`config.mk`:
```
export PLATFORM = ihp-sg13g2
export DESIGN_NAME = jk_bank_arbiter
export DESIGN_NICKNAME = d
export VERILOG_FILES = /design/src/rtl/jk_bank_arbiter.sv
export SDC_FILE = /design/constraint.sdc
export NUM_CORES = 1
export LEC_CHECK = 0
export BUFFER_PORTS_ARGS = -buffer_cell sg13g2_buf_1
export CAP_MARGIN = 40
export CELL_PAD_IN_SITES_DETAIL_PLACEMENT = 1
export CELL_PAD_IN_SITES_GLOBAL_PLACEMENT = 1
export CORE_ASPECT_RATIO = 0.5
export CORE_MARGIN = 24
export CORE_UTILIZATION = 44
export DETAILED_ROUTE_END_ITERATION = 10
export PLACE_DENSITY = 0.88
export SETUP_SLACK_MARGIN = 0.4
export SYNTH_ARGS = -nofsm -noshare
export SYNTH_HDL_FRONTEND = slang
export SYNTH_SLANG_ARGS = --single-unit
```
`constraint.sdc`:
```
create_clock -name clock -period 1.57 [get_ports clock]
set_input_delay 0 -clock clock [delete_from_list [all_inputs] [get_ports clock]]
set_output_delay 0 -clock clock [all_outputs]
set_load 0.02 [all_outputs]
```
`src/rtl/jk_bank_arbiter.sv`:
```
// Round-robin arbiter that shares one bank of JK flip-flops among NREQ requesters,
// with an optional ownership lock and a watchdog that frees an abandoned lock.
module jk_bank_arbiter #(
    parameter int NREQ     = 4,
    parameter int WIDTH    = 8,
    parameter int IDXW     = 3,
    parameter int LOCK_TMO = 16
) (
    input  logic                   clock,
    input  logic                   resetn,
    input  logic [NREQ-1:0]        req_valid,
    output logic [NREQ-1:0]        req_ready,
    input  logic [NREQ-1:0]        req_j,
    input  logic [NREQ-1:0]        req_k,
    input  logic [NREQ*IDXW-1:0]   req_idx,
    input  logic [NREQ-1:0]        req_lock,
    output logic [WIDTH-1:0]       q,
    output logic [WIDTH-1:0]       qbar,
    output logic [NREQ-1:0]        done,
    output logic                   err,
    output logic                   lock_timeout,
    output logic [NREQ-1:0]        owner
);
    localparam int PW = (NREQ > 1) ? $clog2(NREQ) : 1;
    localparam int HW = 1 << IDXW;
    localparam logic [HW-1:0] IN_MASK = HW'({WIDTH{1'b1}});

    typedef enum logic [0:0] {ST_IDLE = 1'b0, ST_LOCKED = 1'b1} state_t;

    function automatic logic [PW-1:0] wrap_add(input logic [PW-1:0] a, input int b);
        int s;
        s = int'(a) + b;
        if (s >= NREQ) s = s - NREQ;
        else           s = s;
        return s[PW-1:0];
    endfunction

    function automatic logic jk_next(input logic cur, input logic j, input logic k);
        logic nxt;
        case ({j, k})
            2'b00:   nxt = cur;
            2'b01:   nxt = 1'b0;
            2'b10:   nxt = 1'b1;
            2'b11:   nxt = ~cur;
            default: nxt = cur;
        endcase
        return nxt;
    endfunction

    state_t            r_state;
    logic [PW-1:0]     r_ptr;
    logic [PW-1:0]     r_own_idx;
    logic [NREQ-1:0]   r_owner;
    logic [7:0]        r_cnt;
    logic [WIDTH-1:0]  r_q;
    logic [WIDTH-1:0]  r_qbar;
    logic [NREQ-1:0]   r_done;
    logic              r_err;
    logic              r_tmo;

    logic              w_found;
    logic [PW-1:0]     w_gidx;
    logic [NREQ-1:0]   w_gnt;
    logic              w_locked;
    logic [PW-1:0]     w_sel;
    logic [NREQ-1:0]   w_ready;
    logic              w_xfer;
    logic              w_j;
    logic              w_k;
    logic              w_lock;
    logic [IDXW-1:0]   w_idx;
    logic [HW-1:0]     w_hot;
    logic              w_oob;
    logic [WIDTH-1:0]  w_q_next;

    // Round-robin scan: first valid requester at or after the pointer, with wrap
    always_comb begin
        w_found = 1'b0;
        w_gidx  = '0;
        for (int i = 0; i < NREQ; i++) begin
            if (!w_found && req_valid[wrap_add(r_ptr, i)]) begin
                w_gidx  = wrap_add(r_ptr, i);
                w_found = 1'b1;
            end else begin
                w_found = w_found;
            end
        end
        if (w_found) w_gnt = NREQ'(1'b1) << w_gidx;
        else         w_gnt = '0;
    end

    // Handshake and next bank value; a locked bank only listens to its owner
    always_comb begin
        w_locked = (r_state == ST_LOCKED);
        w_sel    = w_locked ? r_own_idx : w_gidx;
        if (!resetn)       w_ready = '0;
        else if (w_locked) w_ready = req_valid & r_owner;
        else               w_ready = w_gnt;
        w_xfer   = |w_ready;
        w_j      = req_j[w_sel];
        w_k      = req_k[w_sel];
        w_lock   = req_lock[w_sel];
        w_idx    = req_idx[int'(w_sel)*IDXW +: IDXW];
        w_hot    = HW'(1'b1) << w_idx;
        w_oob    = ~|(w_hot & IN_MASK);
        w_q_next = r_q;
        for (int b = 0; b < WIDTH; b++) begin
            if (w_hot[b]) w_q_next[b] = jk_next(r_q[b], w_j, w_k);
            else          w_q_next[b] = r_q[b];
        end
    end

    // Arbitration FSM, watchdog and registered bank/pulse outputs
    always_ff @(posedge clock or negedge resetn) begin
        if (!resetn) begin
            r_state   <= ST_IDLE;
            r_ptr     <= '0;
            r_own_idx <= '0;
            r_owner   <= '0;
            r_cnt     <= 8'd0;
            r_q       <= '0;
            r_qbar    <= '1;
            r_done    <= '0;
            r_err     <= 1'b0;
            r_tmo     <= 1'b0;
        end else begin
            r_done <= '0;
            r_err  <= 1'b0;
            r_tmo  <= 1'b0;
            if (w_xfer) begin
                r_done <= w_ready;
                r_err  <= w_oob;
                r_q    <= w_q_next;
                r_qbar <= ~w_q_next;
                r_ptr  <= wrap_add(w_sel, 1);
                r_cnt  <= 8'd0;
                if (w_lock) begin
                    r_state   <= ST_LOCKED;
                    r_own_idx <= w_sel;
                    r_owner   <= w_ready;
                end else begin
                    r_state   <= ST_IDLE;
                    r_owner   <= '0;
                end
            end else if (w_locked) begin
                // Abandoned lock: release at the edge where the idle count reaches LOCK_TMO
                if (r_cnt == 8'(LOCK_TMO - 1)) begin
                    r_state <= ST_IDLE;
                    r_owner <= '0;
                    r_cnt   <= 8'd0;
                    r_tmo   <= 1'b1;
                    r_ptr   <= wrap_add(r_own_idx, 1);
                end else begin
                    r_cnt   <= r_cnt + 8'd1;
                end
            end else begin
                r_cnt <= 8'd0;
            end
        end
    end

    assign req_ready    = w_ready;
    assign q            = r_q;
    assign qbar         = r_qbar;
    assign done         = r_done;
    assign err          = r_err;
    assign lock_timeout = r_tmo;
    assign owner        = r_owner;

endmodule
```
==> results of run 1 <==
-- cells by family (layout without fill, tap and decap cells) --
group	count (synthesis)	after routing
and+or+nand+nor	140	140
AOI/OAI and AO/OA	42	42
DFF	38	38
buffers and inverters	34	156
muxes	15	15
xor gates and xnor gates	9	9
other	1	1
-- power groups by stage --
stage          Clock (mW)  Sequential [mW]  Combinational, mW
6_report            0.736             1.94               2.63
5_1_grt             0.792             1.96               2.79
4_1_cts             0.735             1.91               2.40
3_5_place_dp            0             1.92               2.08
3_3_place_gp            0             1.91               2.00
2_1_floorplan           0             1.97               1.42
-- state kept, by name, summed over array words and instances, names as in the netlist --
register      count
q                 8
qbar              8
r_cnt             8
done              4
owner             4
r_own_idx         2
r_ptr             2
lock_timeout      1
r_state           1
-- worst max-delay path: stages (launching register included) --
cell,delay [ns]
dfrbpq_2,0.21
buf_1,0.10
nand2_1,0.07
nand3_1,0.08
nand3_1,0.15
o21ai_1,0.18
buf_8,0.14
buf_16,0.08
mux4_1,0.20
buf_1,0.11
nor4_1,0.17
a221oi_1,0.07
-- timing repair --
action,4_1_cts,5_1_grt
setup buffers,23,10
resized for setup,25,13
setup endpoints to repair,36,40
pin swaps,30,10
-- per-stage QoR --
stage	hold slack, ns	area, um2
finish	0.126	5870
global route	0.138	5870
CTS	0.130	5730
detailed placement	0.261	5140
global placement	0.263	5140
floorplan	0.0970	4580
-- cells in the final DEF, fill, tap and decap left out, drive strengths merged, types with 10 or more instances in the layout --
cell type,instances
buf,131
nand2,39
dfrbpq,38
inv,25
nor2,22
o21ai,21
and2,15
nand2b,13
nor2b,13
mux4,13
nand3,10
nand4,10
-- layout make-up --
cell class	instances	area (um2)	area share, %
timing repair buffer	117	1180	20.2
tie	1	7.26	0.124
clock inverter	2	10.9	0.185
multi-input combinational	206	2430	41.4
inverter	23	127	2.16
clock buffer	14	249	4.23
sequential	38	1870	31.8
-- path summary, 6_finish.rpt --
path | end | cells past startpoint | startpoint
max in group asynchronous | q[2] | 4 | resetn
min reg2reg | r_cnt[0] | 1 | r_cnt[0]
max | qbar[2] | 11 | r_ptr[0]
min | owner[0] | 1 | resetn
max reg2reg | qbar[2] | 11 | r_ptr[0]
min in group clock | done[0] | 5 | req_valid[0]
-- per-layer routing --
layer | vias up | wire (um) | track usage [%]
Metal1 | 1259 | - | -
Metal4 | 5 | 943 | 0.360
Metal3 | 126 | 5000 | 9.79
Metal5 | - | 33 | 0
Metal2 | 1245 | 7170 | 20.8
==> flow_summary.ini, run 1 <==
[outcome]
status = finished with violations
violations = negative setup slack

[setup_path]
endpoint_kind = register
critPathMaxFanout = 8
start_kind = register
crit_required_ns = 1.61
crit_arrival_ns = 1.72
rrSetupSlack_ns = -0.11
path_class = register to register

[route]
firstDrtPassIters = 4
routedWlPerCell_um = 32.8
drt_wl_total_um = 13100
drt_iter0_drc = 161
antenna_left = 0
viasPerCell = 6.57
vias = 2635
drcViolationCount = 0

[global_routing]
overflow = 0
grt_pass1_vias = 2710
grt_usage_pct = 7.36
antenna_found_initial = 0
grt_pass1_wl_um = 19200
grt_max_degree = 9

[synthesis]
synth_compound_area_share_pct = 9.93
netlist_area_mm2 = 0.00449
ys_ff_latch = 38
synth_top_area_share_pct = 41.4
ys_types = 33
synthSimpleGateAreaFrac_pct = 27.1
synth-main-ff-cell = dfrbpq_1
synth_fp_nets = 309
synthTopCellsByArea = dfrbpq_1 41%, mux4_1 11%, nand2_1 6.0%
synth.top_cells.by_count = 38 x dfrbpq_1, 37 x nand2_1, 23 x inv_1
synth_comb_area_leader = simple AND/OR/NAND/NOR gates
synth_top_area_cell = dfrbpq_1
yosys-mux-area-fraction_pct = 11.8
synth_xor_area_share_pct = 2.91
yosysSeqAreaShare_pct = 41.4
ys_warn_count = 1
syn_avg_cell_area_um2 = 16.1
synth_most_common_cell = dfrbpq_1
synth_cells = 279

[floorplanning]
die_y_um = 119
rows = 18
die_area_mm2 = 0.0228
core_area_mm2 = 0.00970
ioPinCount = 60
initial_core_util_pct = 46.3
nWellTaps = 0
die_w_um = 191

[pwr]
switching_share_pct = 33.5
power_mw = 5.30
p_leak_nw = 237
irDropWorstVdd_mv = 9.90
pwr-share-clk_pct = 13.9
power_frac_comb_pct = 49.6
netSwitchingPower_mw = 1.78
seqPwrFrac_pct = 36.5
p_int_mw = 3.52
p_per_area_mw_per_mm2 = 903

[clocking]
cts_root_buffer = buf_8
hold_buffers = 0
insertion_delay_ns = 0.17
cts_buffers = 9
clk_path_buf_depth = 2
clk_pin_slew_ns = 0.03
cts_tree = built
htreeDepth = 3
clock_sinks = 38

[timing]
tightestPinTransition_ns = 0.251
skew_ns = 0.00614
min_period_over_period_pct = 107
drv_slew = 0
worst_slack_ns = -0.109
drv_fanout = 0
final.setup.tns_ns = -0.968
max_slew_margin_pct = 90.0
layout_min_cycle_time_ns = 1.68
fmax_mhz = 596
setup_viol_count_final = 19
hold_viol = 0
rsz0062_at_grt = true

[cells_and_area]
fillCellCount = 648
layout-drive-gt1-share_pct = 17.7
syn2layout_area_growth_pct = 30.7
nets = 426
antennaDiodeCount = 0
fin_cells = 401
final_core_util_pct = 60.5

[placed_design]
place_ws_ns = -0.0393
routabilityCongestion = 0.527
io_buffers = 58
place_hpwl_um = 8340
placed_cells = 352

[job]
maxCapViolCount = 0

[hold_path]
holdCritPathClass = input port to asynchronous set/reset pin
(Power assumes the default switching activity.)
==> inputs of run 2 (changes only) <==
--- a/config.mk
+++ b/config.mk
@@ -12,7 +12,9 @@
 export CORE_ASPECT_RATIO = 0.5
 export CORE_MARGIN = 24
 export CORE_UTILIZATION = 44
+export CTS_CLUSTER_SIZE = 4
 export DETAILED_ROUTE_END_ITERATION = 10
+export MAX_ROUTING_LAYER = Metal4
 export PLACE_DENSITY = 0.88
 export SETUP_SLACK_MARGIN = 0.4
 export SYNTH_ARGS = -nofsm -noshare
==> run 2 against run 1 <==
Against the previous run:
- the run still ends with negative setup slack unresolved
- count of clock-buffer cells in the layout unchanged
- final area increased by 1.7%
- cell count unchanged
- critical path type unchanged
- via count increased by 3.7%
- register-to-register slack got worse by 0.09 ns
- die area unchanged
- sequential share of layout area decreased by 0.52 points
- setup slack got worse by 0.086 ns
- clock power increased by 1%
- combinational power increased by 6%
==> flow_summary.ini, run 2 (synthesis gave the netlist of run 1 again) <==
[timing]
max_slew_margin_pct = 89.2
rsz0062_at_grt = true
fmax_mhz = 567
min_period_over_period_pct = 112
tightestPinTransition_ns = 0.270
skew_ns = 0.00622
hold_viol = 0
drv_slew = 0
setup_viol_count_final = 21
final.setup.tns_ns = -1.85
drv_fanout = 0
layout_min_cycle_time_ns = 1.76
hold-worst-slack_ns = 0.138
worst_slack_ns = -0.195

[floorplanning]
rows = 18
core_area_mm2 = 0.00970
nWellTaps = 0
die_w_um = 191
initial_core_util_pct = 46.3
die_area_mm2 = 0.0228
die_y_um = 119
ioPinCount = 60

[job]
maxCapViolCount = 0

[pwr]
p_leak_nw = 232
power_mw = 5.47
p_int_mw = 3.59
seqPwrFrac_pct = 35.6
p_per_area_mw_per_mm2 = 917
irDropWorstVdd_mv = 21.5
switching_share_pct = 34.4
pwr-share-clk_pct = 13.6
netSwitchingPower_mw = 1.88
power_frac_comb_pct = 50.7

[clocking]
clock_sinks = 38
clk_path_buf_depth = 2
clk_pin_slew_ns = 0.03
cts_buffers = 9
insertion_delay_ns = 0.17
htreeDepth = 3
hold_buffers = 0
cts_tree = built
cts_root_buffer = buf_8

[setup_path]
path_class = register to register
cp_top_family = simple AND/OR/NAND/NOR gates
rr_worst_depth = 10
r2r_start = r_ptr[1]
crit_top_cell = a221oi_1
start_kind = register
cpPeakStageDelay_ns = 0.27
slowest_stage = mux4_1
crit_required_ns = 1.58
rrSetupSlack_ns = -0.19
crit_path_cell_trace = inv_2 > a221oi_1 > nand3b_1 > and2_1 > buf_8 > buf_16 > buf_2 > mux4_1 > nand2_2 > a221oi_1
cp_num_cells = 10
endpoint_kind = register
critPathMaxFanout = 8
crit_arrival_ns = 1.77
r2r-end = qbar[2]
cp_num_buf_inv = 4

[cells_and_area]
syn2layout_area_growth_pct = 32.8
layout_commonest_cell = buf_1
antennaDiodeCount = 0
layout-drive-gt1-share_pct = 20.7
final_cell_mix = 86 x buf_1, 36 x dfrbpq_1, 24 x inv_1, 24 x nand2_1, 23 x buf_8
design_area_mm2 = 0.00597
nets = 426

[placed_design]
dpl-instance-area_mm2 = 0.00514
routabilityCongestion = 0.656
io_buffers = 58
place_hpwl_um = 8340

[route]
drt_iter0_drc = 254
firstDrtPassIters = 4
drt_wl_total_um = 14200
antenna_left = 0
viasPerCell = 6.81
vias = 2732
drcViolationCount = 0
routedWlPerCell_um = 35.4

[global_routing]
grt_max_degree = 9
grt_usage_pct = 10.3
grt_pass1_wl_um = 19300
antenna_found_initial = 0
grt_pass1_vias = 2706
overflow = 0

[outcome]
violations = negative setup slack
status = finished with violations

[hold_path]
holdCritPathClass = input port to asynchronous set/reset pin
run 2: what timing repair did:
item,in CTS,in global routing
setup buffers,23,10
endpoints found under the setup margin,36,40
resized for setup,25,27
pin swaps,30,11
run 2: worst max path at each step:
stage / slack, ns / to / startpoint
4_1_cts: 0.007 / qbar[1] / r_ptr[1]
3_3_place_gp: 0.05 / r_own_idx[1] / r_ptr[1]
5_1_grt: -0.32 / qbar[2] / r_ptr[1]
2_1_floorplan: 0.08 / qbar[4] / r_ptr[0]
3_5_place_dp: -0.04 / q[7] / r_ptr[1]
6_report: -0.19 / qbar[2] / r_ptr[1]
run 2: cell type report:
type	count	area [um2]
clock buffer	14	249
inverter	23	127
fill	647	3730
sequential	38	1870
timing repair buffer	117	1240
clock inverter	2	10.9
multi-input combinational	206	2470
tie	1	7.26
run 2: stage by stage:
stage	setup slack [ns]	std cells	util, %
4_1_cts	0.00734	391	59.1
3_5_place_dp	-0.0393	352	53.0
6_report	-0.195	401	61.5
5_1_grt	-0.321	401	61.5
3_3_place_gp	0.0451	352	53.0
2_1_floorplan	0.0762	279	-
run 2: power by group through the flow:
stage / clock (mW) / combinational [mW] / sequential (mW)
global placement: 0 / 2.00 / 1.91
finish: 0.746 / 2.78 / 1.95
detailed placement: 0 / 2.08 / 1.92
floorplan: 0 / 1.42 / 1.97
CTS: 0.735 / 2.40 / 1.91
global route: 0.800 / 2.95 / 1.97
run 2: routing by layer:
metal | vias up | GRT usage (%) | routed length, um
Metal1 | 1257 | - | -
Metal2 | 1307 | 20.8 | 7630
Metal3 | 168 | 9.94 | 5340
Metal4 | 0 | 0.240 | 1220
Metal5 | - | - | 0
